==> src/rtl/tick_bcd_display.sv <==
// Latches a 7-bit count, converts it to BCD serially and scans H/T/U/blank onto one 7-segment digit.
// Latency: a load reaches the display registers 8 clk after capture; a queued value takes 8 more.
// Backpressure: none; loads during conversion go to a 1-deep last-write-wins slot, busy_o shows it.
module tick_bcd_display #(
    parameter int DWELL    = 4,
    parameter bit BLANK_LZ = 1'b1
) (
    input  logic       clk,
    input  logic       rst_n,
    input  logic       ena,
    input  logic       tick_i,
    input  logic       load_i,
    input  logic [6:0] value_i,
    output logic [6:0] seg_o,
    output logic       dp_o,
    output logic [1:0] digit_sel_o,
    output logic       busy_o
);

    localparam int DW = (DWELL > 1) ? $clog2(DWELL) : 1;
    localparam logic [DW-1:0] DWELL_LAST = DW'(DWELL - 1);

    typedef enum logic {
        S_IDLE = 1'b0,
        S_CONV = 1'b1
    } conv_state_t;

    typedef enum logic [1:0] {
        PH_H     = 2'd0,
        PH_T     = 2'd1,
        PH_U     = 2'd2,
        PH_BLANK = 2'd3
    } phase_t;

    conv_state_t     state;
    logic [2:0]      step;
    logic [11:0]     bcd;
    logic [6:0]      bin;
    logic            pend_vld;
    logic [6:0]      pend_dat;
    logic [3:0]      disp_h;
    logic [3:0]      disp_t;
    logic [3:0]      disp_u;
    phase_t          phase;
    logic [DW-1:0]   dwell;
    logic [11:0]     bcd_adj;

    function automatic logic [3:0] nib_adj(input logic [3:0] n);
        return (n >= 4'd5) ? n + 4'd3 : n;
    endfunction

    function automatic logic [6:0] seg7(input logic [3:0] d);
        case (d)
            4'd0:    return 7'h3F;
            4'd1:    return 7'h06;
            4'd2:    return 7'h5B;
            4'd3:    return 7'h4F;
            4'd4:    return 7'h66;
            4'd5:    return 7'h6D;
            4'd6:    return 7'h7D;
            4'd7:    return 7'h07;
            4'd8:    return 7'h7F;
            4'd9:    return 7'h6F;
            default: return 7'h00;
        endcase
    endfunction

    assign bcd_adj = {nib_adj(bcd[11:8]), nib_adj(bcd[7:4]), nib_adj(bcd[3:0])};

    // Conversion FSM: 7 add-3/shift steps, then one commit edge that may chain the next value.
    always_ff @(posedge clk or negedge rst_n) begin
        if (!rst_n) begin
            state    <= S_IDLE;
            step     <= 3'd0;
            bcd      <= 12'd0;
            bin      <= 7'd0;
            pend_vld <= 1'b0;
            pend_dat <= 7'd0;
            disp_h   <= 4'd0;
            disp_t   <= 4'd0;
            disp_u   <= 4'd0;
            busy_o   <= 1'b0;
        end else if (ena) begin
            case (state)
                S_IDLE: begin
                    if (load_i) begin
                        bin    <= value_i;
                        bcd    <= 12'd0;
                        step   <= 3'd0;
                        state  <= S_CONV;
                        busy_o <= 1'b1;
                    end
                end
                S_CONV: begin
                    if (step != 3'd7) begin
                        bcd  <= {bcd_adj[10:0], bin[6]};
                        bin  <= {bin[5:0], 1'b0};
                        step <= step + 3'd1;
                        if (load_i) begin
                            pend_vld <= 1'b1;
                            pend_dat <= value_i;
                        end
                    end else begin
                        disp_h <= bcd[11:8];
                        disp_t <= bcd[7:4];
                        disp_u <= bcd[3:0];
                        bcd    <= 12'd0;
                        step   <= 3'd0;
                        // A load on the commit edge supersedes anything queued.
                        if (load_i) begin
                            bin      <= value_i;
                            pend_vld <= 1'b0;
                            busy_o   <= 1'b1;
                        end else if (pend_vld) begin
                            bin      <= pend_dat;
                            pend_vld <= 1'b0;
                            busy_o   <= 1'b1;
                        end else begin
                            state  <= S_IDLE;
                            busy_o <= 1'b0;
                        end
                    end
                end
                default: state <= S_IDLE;
            endcase
        end
    end

    // Display sequencer: free-running on tick_i, untouched by loads.
    always_ff @(posedge clk or negedge rst_n) begin
        if (!rst_n) begin
            phase <= PH_H;
            dwell <= '0;
        end else if (ena && tick_i) begin
            if (dwell == DWELL_LAST) begin
                dwell <= '0;
                phase <= phase_t'(phase + 2'd1);
            end else begin
                dwell <= dwell + DW'(1);
            end
        end
    end

    assign digit_sel_o = phase;

    always_comb begin
        seg_o = 7'h00;
        dp_o  = 1'b0;
        if (ena) begin
            case (phase)
                PH_H: begin
                    if (!(BLANK_LZ && disp_h == 4'd0))
                        seg_o = seg7(disp_h);
                end
                PH_T: begin
                    if (!(BLANK_LZ && disp_h == 4'd0 && disp_t == 4'd0))
                        seg_o = seg7(disp_t);
                end
                PH_U: begin
                    seg_o = seg7(disp_u);
                    dp_o  = 1'b1;
                end
                default: seg_o = 7'h00;
            endcase
        end
    end

endmodule

==> config.mk <==
export PLATFORM = asap7
export DESIGN_NAME = tick_bcd_display
export DESIGN_NICKNAME = d
export VERILOG_FILES = /design/src/rtl/tick_bcd_display.sv
export SDC_FILE = /design/constraint.sdc
export NUM_CORES = 1
export LEC_CHECK = 0
export CELL_PAD_IN_SITES_DETAIL_PLACEMENT = 1
export CELL_PAD_IN_SITES_GLOBAL_PLACEMENT = 1
export CORE_AREA = 0.5 0.5 10 10.2
export CORNER = TC
export DETAILED_ROUTE_END_ITERATION = 16
export DIE_AREA = 0 0 10.5 10.7
export DONT_BUFFER_PORTS = 1
export PLACE_DENSITY_LB_ADDON = 0.05
export REMOVE_ABC_BUFFERS = 1
export SYNTH_ARGS = -nofsm -noshare
export SYNTH_HDL_FRONTEND = slang
export SYNTH_SLANG_ARGS = --single-unit
==> constraint.sdc <==
# times in ps, capacitances in fF
create_clock -name clk -period 287 [get_ports clk]
set_input_delay 43.05 -clock clk [delete_from_list [all_inputs] [get_ports clk]]
set_output_delay 43.05 -clock clk [all_outputs]
set_load 2 [all_outputs]
After elaboration in Yosys (flattened, before gate mapping)
Memories as Yosys holds them, arrays and structs flattened.
Cells that the tools add are included.
- ROM bits: 336
- memories kept: 3
- logic and storage cells: 76
- output and inout bits: 11
- bits in registers: 48
- reduce and logical (&&, ||, !) cells: 12
- bitwise operators: 2
- muxes and demuxes: 30
- magnitude comparators: 3
- eq/ne operators: 8
- add/subtract/negate cells: 6
- memories (name ; depth ; bits a word ; rd ports ; clocked after memory_dff ; wr ports ; line ; source):
    (no name shown) ; 16 ; 7 ; 1 ; 0 ; 0 ; 53 ; case (d)
    (no name shown) ; 16 ; 7 ; 1 ; 0 ; 0 ; 53 ;
    (no name shown) ; 16 ; 7 ; 1 ; 0 ; 0 ; 53 ;
- operators with widths (operator ; count):
    $mux W7 ; 7
    $mux W12 ; 2
    $pmux W12 S2 ; 1
    $pmux W7 S3 ; 1
    $pmux W7 S2 ; 1
    $ge A4 B3 Y1 const B ; 3
    $reduce_and A3 Y1 ; 4
    $mux W1 ; 9
    $mux W3 ; 3
    $add A4 B2 Y4 const B ; 2
    $logic_not A4 Y1 ; 2
    $mux W4 ; 2
    $ne A2 B2 Y1 const B ; 3
    $pmux W3 S2 ; 1
    $add A2 B1 Y2 const B ; 2
    $eq A2 B2 Y1 const B ; 2
    $ne A4 B2 Y1 const B ; 1
    $pmux W1 S2 ; 2
    $reduce_and A2 Y1 ; 2
    $reduce_and A4 Y1 ; 1
    $add A3 B1 Y3 const B ; 1
    $add A3 B2 Y3 const B ; 1
    $ne A3 B3 Y1 const B ; 1
    $eq A2 B1 Y1 const B ; 1
    4 further kinds ; 6

Longest topological paths before layout
Gate-level depths: netlist of run 1.
- word-level depth: 5
- mapped depth: 8

Least setup slack after synthesis of run 1
No wires, ideal clock.
- path type: register to output
- start: register disp_h[1]
- end: output seg_o[4]
- setup slack: 11.1 ps
- arrival time: 232.9 ps
- required time: 244.0 ps
- path buffers: 0
- stages on the path, launching flop included: 6
- cell sequence: DFFASRHQNx1 > INVx1 > OR5x1 > AND2x2 > OA211x2 > OA21x2
- cells in the longest elaborated chain, start to end: 5
- RTL lines (element ; line ; source):
    start, declared ; 41 ; logic [3:0] disp_h;
    start signal, assigned ; 104 ; disp_h <= bcd[11:8];
    parallel branches: the longest is 3 deep, another holds $mem_v2 Z16 W7 ; -- ;
    $pmux W7 S3 (*) ; 150 ; case (phase)
    $mux W7 (*) ; 149 ; if (ena) begin
    end, declared ; 14 ; output logic [6:0] seg_o,
Mark *: on every way between the ends.

Worst setup path after layout of run 1
- start: register disp_t[2]
- end: output seg_o[6]
- cells in the longest elaborated chain, start to end: 5
- RTL lines (element ; line ; source):
    start, declared ; 42 ; logic [3:0] disp_t;
    start signal, assigned ; 105 ; disp_t <= bcd[7:4];
    parallel branches: the longest is 2 deep, another holds $mem_v2 Z16 W7 ; -- ;
    $mux W7 (*) ; 156 ; if (!(BLANK_LZ && disp_h == 4'd0 && disp_t == 4'd0))
    $pmux W7 S3 (*) ; 150 ;
    $mux W7 (*) ; 149 ;
Marked as above.

==> results of run 1 <==
-- state kept, by name (all words and copies together), names as in the netlist --
register     count
busy_o           1
state            1
pend_vld         1
bcd             12
disp_h           4
digit_sel_o      2
step             3
pend_dat         7
bin              7
dwell            2
disp_t           4
disp_u           4
-- final timing paths --
check                                     endpoint  depth (start not counted)                   from  slack, ps
setup / recovery                          seg_o[6]                          5  disp_t[2]$_DFFE_PN0P_        -43
hold / removal                 step[1]$_DFFE_PN0P_                          2                    ena          4
setup reg to reg           pend_dat[5]$_DFFE_PN0P_                          4    step[1]$_DFFE_PN0P_         11
hold reg to reg                step[2]$_DFFE_PN0P_                          1    step[2]$_DFFE_PN0P_         64
max in group asynchronous  pend_dat[6]$_DFFE_PN0P_                          1                  rst_n        223
min in group asynchronous      bcd[10]$_DFFE_PN0P_                          1                  rst_n         23
-- routing by layer --
metal,up-vias,track usage [%]
M2,1887,24.3
M3,141,20.9
M5,0,1.72
M6,0,0
M4,18,1.81
M7,-,0
M1,1251,-
-- power breakdown --
group	internal (mW)	total, mW	switching [mW]
Clock	0.0209	0.0821	0.0612
Sequential	0.271	0.359	0.0873
Combinational	0.325	0.587	0.262
Total	0.617	1.03	0.410
-- cells by family after synthesis --
group | Yosys count | share of synthesized area [%]
simple gates | 95 | 19.2
other cells | 1 | 0.0990
buf+inv | 61 | 8.15
compound gates | 116 | 28.5
fa+ha+maj | 1 | 0.297
xor+xnor | 7 | 2.54
flops | 48 | 41.2
-- synthesized netlist by cell type --
library cell	instances
AO22x1	1
OA21x2	37
BUFx3	6
MAJx2	1
OAI21x1	12
AOI22x1	1
NOR3x1	1
OR2x2	1
AOI21x1	3
AND2x2	11
DFFASRHQNx1	48
OR4x1	2
INVx1	37
OA211x2	10
BUFx2	16
NAND2x1	35
XNOR2x2	5
AND3x1	11
OAI22x1	5
AO21x1	30
TIEHIx1	1
AO32x1	8
AO222x2	1
BUFx6f	2
OR3x1	24
XOR2x2	2
NOR2x1	5
AO21x2	1
AO33x2	1
AOI211x1	1
AND4x1	4
OR5x1	1
AO221x1	5
-- timing repair --
action | in CTS | in global routing
setup buffers | 8 | 0
setup endpoints to repair | 14 | 7
endpoints found under the hold margin | 56 | 3
pin swaps | 17 | 9
gates resized for setup | 5 | 2
hold buffers | 15 | 3
-- layout make-up --
type | count | area, µm²
Fill cell | 681 | 38.1
Tap cell | 70 | 2.04
Multi-Input combinational cell | 219 | 22.5
Sequential cell | 48 | 18.2
Clock buffer | 5 | 0.365
Timing Repair Buffer | 49 | 4.20
Inverter | 37 | 1.66
Clock inverter | 2 | 0.146
Tie cell | 48 | 2.10
-- critical path: stages (launching register included) --
cell and delay [ps]:
DFFASRHQNx1 71, BUFx3 29, OR4x1 37, OA211x2 38
OR4x1 34, AND2x2 24
==> results by group, run 1 <==
Placed design
  – Dpl hpwl: 641 µm
  – PortBufs: 0
  – # placed instances: 445
  – Area post-placement: 48.4 µm²
  – GP Congestion: 0.522
  – Dpl ws: -1.98 ps

Cells and area
  – Fraction of layout instances using a drive strength above 1: 32.1%
  – Most frequent cells in the layout: DFFASRHQNx1 (48), TIEHIx1 (48), OA21x2 (37)
  – Syn-to-layout area delta: 16.0%
  – Finished Layout Cells: 478
  – NumNets Final: 420
  – Antenna fix cells: 0
  – Post-Layout Inst Area: 51.2 µm²
  – Layout Utilization: 57.4%

Timing
  – Final period util: 115%
  – Setup ws final: -43.5 ps
  – Max-slew violation count: 0
  – Hold_ws: 3.87 ps
  – Least-Margin Pin Slew: 207 ps
  – Final hold vios: 0
  – # setup viols final: 7
  – Relative slew slack: 35.4%
  – Fmax: 3030 MHz
  – Clock period minus worst slack: 330 ps
  – Final setup TNS: -275 ps
  – RSZ-0062 raised after global routing: true
  – Max Clock Skew: 6.12 ps

Run
  – Max-Cap Viols: 0

Routing
  – WL M4: 59 µm
  – 1st-pass router iterations: 4
  – Initial DRC count: 94
  – Total number of vias: 3297
  – Highest routed layer: M5
  – Remaining DRCs: 0
  – Antenna Nets Post-Route: 0
  – Via density: 6.90
  – Wire length on M2: 359 µm
  – M3 routed WL: 458 µm
  – Avg WL per Cell: 1.87 µm
  – Final wirelength: 892 µm

Clock network
  – CTS root buf: BUFx2
  – CTS Buffer Depth: 2
  – CTS tree: done
  – Clk slew on worst S/H paths: 42 ps
  – Clock sink count: 48
  – Later-pin clock latency in the skew report: 56 ps
  – TritonCTS buffer count: 5
  – H-tree depth: 2

Power and ir drop
  – Leakage: 35.1 nW
  – Pwr dens: 20100 nW/µm²
  – Peak supply drop: 0.00600 V
  – Design Power: 1.03 mW

Worst setup path
  – Critical Path Start Type: flip-flop
  – Crit. End Element: output pin
  – Worst Path Max Fanout: 6
  – Critical Path AT: 287 ps
  – Critical Path RT: 244 ps
  – Worst Setup Path Type: flip-flop to output pin

GRT
  – First-pass GRT wire length: 1.45 mm
  – Total gr overflow: 0
  – Total global-route track usage: 10.0%
  – Vias in the first global route: 3033
  – Largest net degree at the start of global routing: 49

Yosys
  – Syn_area_per_cell: 0.134 µm²
  – Largest area contributor in the netlist: DFFASRHQNx1
  – Post-Synthesis Cell Area: 44.2 µm²
  – Synth area leaders: DFFASRHQNx1 (41%), OA21x2 (8.5%), NAND2x1 (6.9%)
  – Warnings, synthesis: 1
  – Yosys cell types: 33
  – Seq/Total Area, Yosys: 41.2%
  – Post-synth top area share: 41.2%
  – Flops & latches, synth: 48
  – Synthesized instance count: 329

Die
  – Number of cell rows: 35
  – Full die area: 112 µm²
  – Horiz. Die Dim: 10.5 µm
  – Die Y: 10.7 µm
  – Ports: 23
  – Core box area: 89.3 µm²
  – Initial Util: 49.5%

Status
  – Status: complete, but fails checks
  – Failing checks: negative setup slack

Worst hold path
  – HP Class: primary input to flip-flop
Power figures use the tool's default switching activity.
==> run 2, diff against run 1 <==
--- a/config.mk
+++ b/config.mk
@@ -9,6 +9,7 @@
 export CELL_PAD_IN_SITES_GLOBAL_PLACEMENT = 1
 export CORE_AREA = 0.5 0.5 10 10.2
 export CORNER = TC
+export CTS_BUF_LIST = BUFx4_ASAP7_75t_R
 export DETAILED_ROUTE_END_ITERATION = 16
 export DIE_AREA = 0 0 10.5 10.7
 export DONT_BUFFER_PORTS = 1
==> results by group, run 2 (synthesized netlist as in run 1, its figures left out) <==
Timing
  – Max Clock Skew: 4.02 ps (-2.10 ps)
  – Max-slew violation count: 0 (unchanged)
  – Setup ws final: -41.6 ps (+1.85 ps)
  – Clock period minus worst slack: 329 ps (-1.85 ps)
  – RSZ-0062 raised after global routing: true
  – Least-Margin Pin Slew: 210 ps (+3.07 ps)
  – Final hold vios: 0 (unchanged)
  – Hold_ws: 3.74 ps (-0.123 ps)
  – # setup viols final: 7 (unchanged)
  – Final period util: 114% (-0.64 points)
  – Relative slew slack: 34.4% (-0.96 points)
  – Final setup TNS: -254 ps (+20.8 ps)
  – Fmax: 3040 MHz (+0.56%)

Status
  – Failing checks: negative setup slack
  – Status: complete, but fails checks

Die
  – Horiz. Die Dim: 10.5 µm (unchanged)
  – Core box area: 89.3 µm² (unchanged)
  – Full die area: 112 µm² (unchanged)
  – Number of cell rows: 35 (unchanged)
  – Ports: 23 (unchanged)
  – Initial Util: 49.5% (unchanged)
  – Die Y: 10.7 µm (unchanged)

Worst setup path
  – R2r endpoint: pend_dat[1]$_DFFE_PN0P_
  – Worst reg-to-reg path cell count: 4 (unchanged)
  – Critical path endpoint: seg_o[6]
  – Crit-path max cell delay: 67 ps (-4 ps)
  – Critical Path RT: 244 ps (about the same)
  – Crit path from: disp_t[2]$_DFFE_PN0P_
  – CP cell instances: BUFx3 -> OR4x1 -> OA211x2 -> OR4x1 -> AND2x2
  – CP top delay family: simple AND/OR/NAND/NOR gates
  – Top cell by count, worst path: OR4x1
  – Critical Path Start Type: flip-flop
  – Worst Setup Path Type: flip-flop to output pin
  – Worst path depth: 5 (unchanged)
  – R2r setup slk: 16 ps (+5 ps)
  – Critical Path AT: 286 ps (-2 ps)
  – Crit Reg-Reg Startpoint: step[1]$_DFFE_PN0P_
  – Buf/Inv on CP: 1 (unchanged)
  – Crit. End Element: output pin
  – Worst Path Max Fanout: 6 (unchanged)
  – Worst path slowest cell: DFFASRHQNx1

Routing
  – Initial DRC count: 79 (-16%)
  – Antenna Nets Post-Route: 0 (unchanged)
  – Total number of vias: 3204 (-2.8%)
  – Avg WL per Cell: 1.85 µm (-1.1%)
  – Remaining DRCs: 0 (unchanged)
  – 1st-pass router iterations: 3 (-1)
  – Via density: 6.79 (-1.6%)
  – Final wirelength: 871 µm (-2.4%)

Cells and area
  – Layout Utilization: 57.1% (-0.26 points)
  – Syn-to-layout area delta: 15.4%
  – Top reg by flops: bcd
  – Most frequent cells in the layout: DFFASRHQNx1 (48), TIEHIx1 (48), OA21x2 (37)
  – Filler cells: 675 (-0.88%)
  – Area taken by multi-input logic gates: 22.5 µm² (about the same)
  – NumNets Final: 414 (-1.4%)
  – Finished Layout Cells: 472 (-1.3%)
  – Largest regs: bcd: 12 flops, bin: 7 flops, pend_dat: 7 flops
  – Fraction of layout instances using a drive strength above 1: 31.1% (-1.0 points)
  – Max reg flops: 12 (unchanged)
  – Antenna fix cells: 0 (unchanged)
  – Sequential Area: 18.2 µm² (unchanged)

Worst hold path
  – HP Class: primary input to flip-flop

GRT
  – First-pass GRT wire length: 1.42 mm (-1.7%)
  – Total gr overflow: 0 (unchanged)
  – Vias in the first global route: 2959 (-2.4%)
  – Total global-route track usage: 9.77% (-0.26 points)
  – Largest net degree at the start of global routing: 49 (unchanged)

Placed design
  – GP Congestion: 0.522 (unchanged)
  – # placed instances: 445 (unchanged)
  – PortBufs: 0 (unchanged)
  – Dpl hpwl: 641 µm (unchanged)

Clock network
  – Clk slew on worst S/H paths: 27 ps (-15 ps)
  – H-tree depth: 2 (unchanged)
  – Later-pin clock latency in the skew report: 58 ps (about the same)
  – Clock sink count: 48 (unchanged)
  – CTS Buffer Depth: 2 (unchanged)
  – CTS tree: done
  – CTS root buf: BUFx4
  – TritonCTS buffer count: 5 (unchanged)

Power and ir drop
  – Clock share of power: 9.2% (+1.2 points)
  – Flop pwr share: 34.2% (-0.7 points)
  – Psw: 0.411 mW (+0.28%)
  – Leakage: 35.1 nW (about the same)
  – Logic pwr share: 56.6% (-0.5 points)
  – Pwr dens: 20600 nW/µm² (+2.6%)
  – Peak supply drop: 0.00612 V (+1.9%)
  – Sw frac: 39.2% (-0.72 points)
  – Design Power: 1.05 mW (+2.1%)
  – Cell Int Power: 0.638 mW (+3.3%)

Run
  – Max-Cap Viols: 0 (unchanged)
## run 2: cell types whose count changed in the layout (fill, tap and decap cells not counted), sizes merged
cell	delta
BUF	-6
## run 2: worst min-delay path by stage
stage,cells after the start,endpoint,slack (ps),startpoint
after detailed placement,0,bcd[7]$_DFFE_PN0P_,22,rst_n
after CTS,2,pend_dat[4]$_DFFE_PN0P_,0.3,value_i[4]
after global placement,0,bcd[8]$_DFFE_PN0P_,23,rst_n
after floorplan,0,bcd[0]$_DFFE_PN0P_,22,rst_n
final,2,pend_dat[5]$_DFFE_PN0P_,4,value_i[5]
after global routing,2,pend_dat[5]$_DFFE_PN0P_,0.4,value_i[5]
## run 2: area by class of cell
class	count	share of cell area, %
well taps	70	4.00
tie cells	48	4.12
repair buffers	43	7.46
inverters	37	3.32
clock inverters	2	0.286
multi-input cells	219	44.1
flip-flops and latches	48	35.7
clock buffers	5	1.00
## run 2: metal layers
| metal | GRT usage (%) | wire length, µm | vias to the layer above | share of wire, % |
|---|---|---|---|---|
| M7 | 0 | 0 | - | 0 |
| M6 | 0 | 0 | 0 | 0 |
| M3 | 19.9 | 442 | 109 | 51 |
| M1 | - | - | 1239 | - |
| M4 | 1.70 | 46 | 18 | 5.3 |
| M5 | 1.76 | 16 | 0 | 1.8 |
| M2 | 24.2 | 365 | 1838 | 42 |
## run 2: repair_timing
action / 4_1_cts / 5_1_grt
setup endpoints to repair: 12 / 7
endpoints found under the hold margin: 54 / 2
pin swaps: 16 / 9
setup buffers: 9 / 2
gates resized for setup: 9 / 1
hold buffers: 7 / 2
## run 2: through the flow
| step | area, µm² | setup WS (ps) |
|---|---|---|
| 6_report | 51.0 | -41.6 |
| 5_1_grt | 51.0 | -48.7 |
| 4_1_cts | 50.6 | -41.5 |
| 3_5_place_dp | 48.4 | -1.98 |
| 3_3_place_gp | 48.4 | 4.89 |
| 2_1_floorplan | 44.3 | -26.7 |
## run 2: power by group through the flow
stage	Clock, mW	Combinational [mW]	Sequential [mW]
2_1_floorplan	0	0.415	0.381
3_3_place_gp	0	0.531	0.365
3_5_place_dp	0	0.536	0.368
4_1_cts	0.0988	0.584	0.360
5_1_grt	0.103	0.623	0.367
6_report	0.0960	0.594	0.359
==> run 3, diff against run 2 <==
--- a/config.mk
+++ b/config.mk
@@ -5,13 +5,14 @@
 export SDC_FILE = /design/constraint.sdc
 export NUM_CORES = 1
 export LEC_CHECK = 0
+export ABC_AREA = 1
 export CELL_PAD_IN_SITES_DETAIL_PLACEMENT = 1
 export CELL_PAD_IN_SITES_GLOBAL_PLACEMENT = 1
-export CORE_AREA = 0.5 0.5 10 10.2
+export CORE_AREA = 0.5 0.5 10.4 10.6
 export CORNER = TC
 export CTS_BUF_LIST = BUFx4_ASAP7_75t_R
 export DETAILED_ROUTE_END_ITERATION = 16
-export DIE_AREA = 0 0 10.5 10.7
+export DIE_AREA = 0 0 10.9 11.1
 export DONT_BUFFER_PORTS = 1
 export PLACE_DENSITY_LB_ADDON = 0.05
 export REMOVE_ABC_BUFFERS = 1
==> results by group, run 3 <==
Worst setup path
  – R2r endpoint: bin[1]$_DFFE_PN0P_
  – Worst reg-to-reg path cell count: 6 (+2)
  – Crit Reg-Reg Startpoint: step[0]$_DFFE_PN0P_
  – Worst Path Max Fanout: 3 (-3)
  – Worst Setup Path Type: flip-flop to output pin
  – Critical Path RT: 244 ps (about the same)
  – Crit. End Element: output pin
  – R2r setup slk: 23 ps (+8 ps)
  – Critical Path Start Type: flip-flop
  – Critical Path AT: 260 ps (-25 ps)

Run
  – Max-Cap Viols: 0 (unchanged)

Die
  – Core box area: 98.2 µm² (+9.9%)
  – Initial Util: 48.4% (-1.1 points)
  – Full die area: 121 µm² (+7.7%)
  – Horiz. Die Dim: 10.9 µm (+3.8%)
  – Number of cell rows: 37 (+5.7%)
  – Die Y: 11.1 µm (+3.7%)
  – Ports: 23 (unchanged)

GRT
  – Total global-route track usage: 9.95% (+0.18 points)
  – Total gr overflow: 0 (unchanged)
  – Largest net degree at the start of global routing: 49 (unchanged)
  – First-pass GRT wire length: 1.54 mm (+7.9%)
  – Vias in the first global route: 3173 (+7.2%)

Cells and area
  – Max reg flops: 12 (unchanged)
  – Sequential Area: 18.2 µm² (unchanged)
  – Antenna fix cells: 0 (unchanged)
  – Area taken by multi-input logic gates: 26.1 µm² (+16%)
  – Fraction of layout instances using a drive strength above 1: 28.9% (-2.2 points)
  – Filler cells: 743 (+10%)
  – Most frequent cells in the layout: NAND2x1 (51), DFFASRHQNx1 (48), TIEHIx1 (48)
  – NumNets Final: 458 (+11%)
  – Syn-to-layout area delta: 17.1%
  – Top reg by flops: bcd
  – Leading cell type in the layout, fill and taps excluded: NAND2x1
  – Largest regs: bcd: 12 flops, bin: 7 flops, pend_dat: 7 flops
  – Finished Layout Cells: 521 (+10%)

Timing
  – # setup viols final: 7 (unchanged)
  – Final hold vios: 0 (unchanged)
  – Final period util: 106% (-8.8 points)
  – Final setup TNS: -93.1 ps (+161 ps)
  – Setup ws final: -16.3 ps (+25.3 ps)
  – Max-slew violation count: 0 (unchanged)
  – Clock period minus worst slack: 303 ps (-25.3 ps)
  – Least-Margin Pin Slew: 208 ps (-1.44 ps)
  – Fmax: 3300 MHz (+8.3%)
  – Max Clock Skew: 4.57 ps (+0.548 ps)
  – RSZ-0062 raised after global routing: true
  – Relative slew slack: 34.8% (+0.45 points)

Routing
  – Via density: 6.29 (-7.4%)
  – 1st-pass router iterations: 3 (unchanged)
  – Initial DRC count: 40 (-49%)
  – Remaining DRCs: 0 (unchanged)
  – Avg WL per Cell: 1.75 µm (-5.3%)
  – Antenna Nets Post-Route: 0 (unchanged)
  – Total number of vias: 3275 (+2.2%)
  – Final wirelength: 910 µm (+4.5%)

Power and ir drop
  – Peak supply drop: 0.00558 V (-8.8%)
  – Pwr dens: 20100 nW/µm² (-2.5%)
  – Design Power: 1.12 mW (+6.4%)
  – Leakage: 38.0 nW (+8.2%)

Yosys
  – Post-Synthesis Cell Area: 47.5 µm² (+7.6%)
  – Post-synth top area share: 38.3% (-2.9 points)
  – Warnings, synthesis: 1 (unchanged)
  – Flops & latches, synth: 48 (unchanged)
  – Top FF cell, synth: DFFASRHQNx1
  – Seq/Total Area, Yosys: 38.3% (-2.9 points)
  – Ys async rst share: 100% (unchanged)
  – Largest area contributor in the netlist: DFFASRHQNx1
  – Synth cell count leaders: NAND2x1 (54), DFFASRHQNx1 (48), INVx1 (41), OAI21x1 (36)
  – Synth area leaders: DFFASRHQNx1 (38%), NAND2x1 (9.9%), OAI21x1 (8.8%)
  – Syn_area_per_cell: 0.131 µm² (-2.2%)
  – Yosys cell types: 33 (unchanged)
  – Most frequent cell after synthesis: NAND2x1
  – Synthesized instance count: 362 (+10%)

Clock network
  – CTS Buffer Depth: 2 (unchanged)
  – Later-pin clock latency in the skew report: 59 ps (about the same)
  – TritonCTS buffer count: 5 (unchanged)
  – H-tree depth: 2 (unchanged)
  – Clk slew on worst S/H paths: 28 ps (about the same)
  – CTS tree: done
  – CTS root buf: BUFx4
  – Clock sink count: 48 (unchanged)

Status
  – Failing checks: negative setup slack
  – Status: complete, but fails checks

Placed design
  – PortBufs: 0 (unchanged)
  – # placed instances: 480 (+7.9%)
  – GP Congestion: 0.523 (+0.21%)
  – Dpl ws: 19.8 ps (+21.7 ps)
  – Dpl hpwl: 674 µm (+5.2%)

Worst hold path
  – Hold Path Depth: 3 (+1)
  – Hold path startpoint: value_i[0]
  – HP Class: primary input to flip-flop
  – WHS Endpoint: bin[0]$_DFFE_PN0P_
==> run 3: through the flow <==
step                      hold WS, ps  area (µm²)  util [%]
after global placement           22.7        51.6      52.6
after CTS                        1.33        55.1      56.2
after detailed placement         22.5        51.6      52.6
after floorplan                  21.9        48.1         -
after global routing             2.28        55.7      56.7
final                            5.66        55.7      56.7
==> run 3: repair_timing <==
action / in CTS / in global routing
hold endpoints to repair: 62 / 2
resized for setup: 14 / 2
hold buffers: 9 / 2
setup buffers: 19 / 3
setup endpoints to repair: 7 / 7
pin swaps: 12 / 10
==> run 3: cell families after synthesis <==
logic type,synth area share (%)
AOI/OAI and AO/OA,28.3
and+or+nand+nor,22.3
buffers and inverters,7.58
DFF,38.3
xor gates and xnor gates,3.37
other,0.0920
==> run 3: area by class of cell <==
type                       instances  area share (%)
multi-input combinational        250            46.9
sequential                        48            32.7
timing repair buffer              47            7.52
inverter                          46            4.03
tap                               74            3.88
tie                               48            3.77
clock buffer                       5           0.917
clock inverter                     3           0.314
==> run 3: worst max path at each step <==
| stage | from | endpoint | slack (ps) | depth (start not counted) |
|---|---|---|---|---|
| floorplan | step[0]$_DFFE_PN0P_ | bin[1]$_DFFE_PN0P_ | -14 | 6 |
| global placement | digit_sel_o[1]$_DFFE_PN0P_ | seg_o[1] | 24 | 6 |
| detailed placement | digit_sel_o[1]$_DFFE_PN0P_ | seg_o[3] | 20 | 6 |
| CTS | disp_h[1]$_DFFE_PN0P_ | seg_o[3] | -19 | 5 |
| global route | digit_sel_o[0]$_DFFE_PN0P_ | seg_o[3] | -29 | 6 |
| finish | digit_sel_o[0]$_DFFE_PN0P_ | seg_o[5] | -16 | 7 |
==> run 3: power breakdown <==
| group | switching (mW) | internal [mW] | total (mW) |
|---|---|---|---|
| clock network | 0.0644 | 0.0345 | 0.0989 |
| logic | 0.358 | 0.309 | 0.667 |
| registers | 0.0753 | 0.275 | 0.351 |
==> run 3: routing by layer <==
layer  track usage, %  vias to the layer above  routed length (µm)
M7                  0                        -                   0
M6                  0                        0                   0
M5               1.94                        0                  16
M4               2.07                       16                  53
M3               20.9                      113                 477
M2               23.4                     1852                 363
M1                  -                     1294                   -
==> run 3: critical path, stage by stage, from the launching register on <==
cell and delay, ps:
DFFASRHQNx1 69, BUFx3 30, NOR2x2 14, OAI21x1 18, BUFx3 23, AOI21x1 12, NOR2x1 14, OAI21x1 19
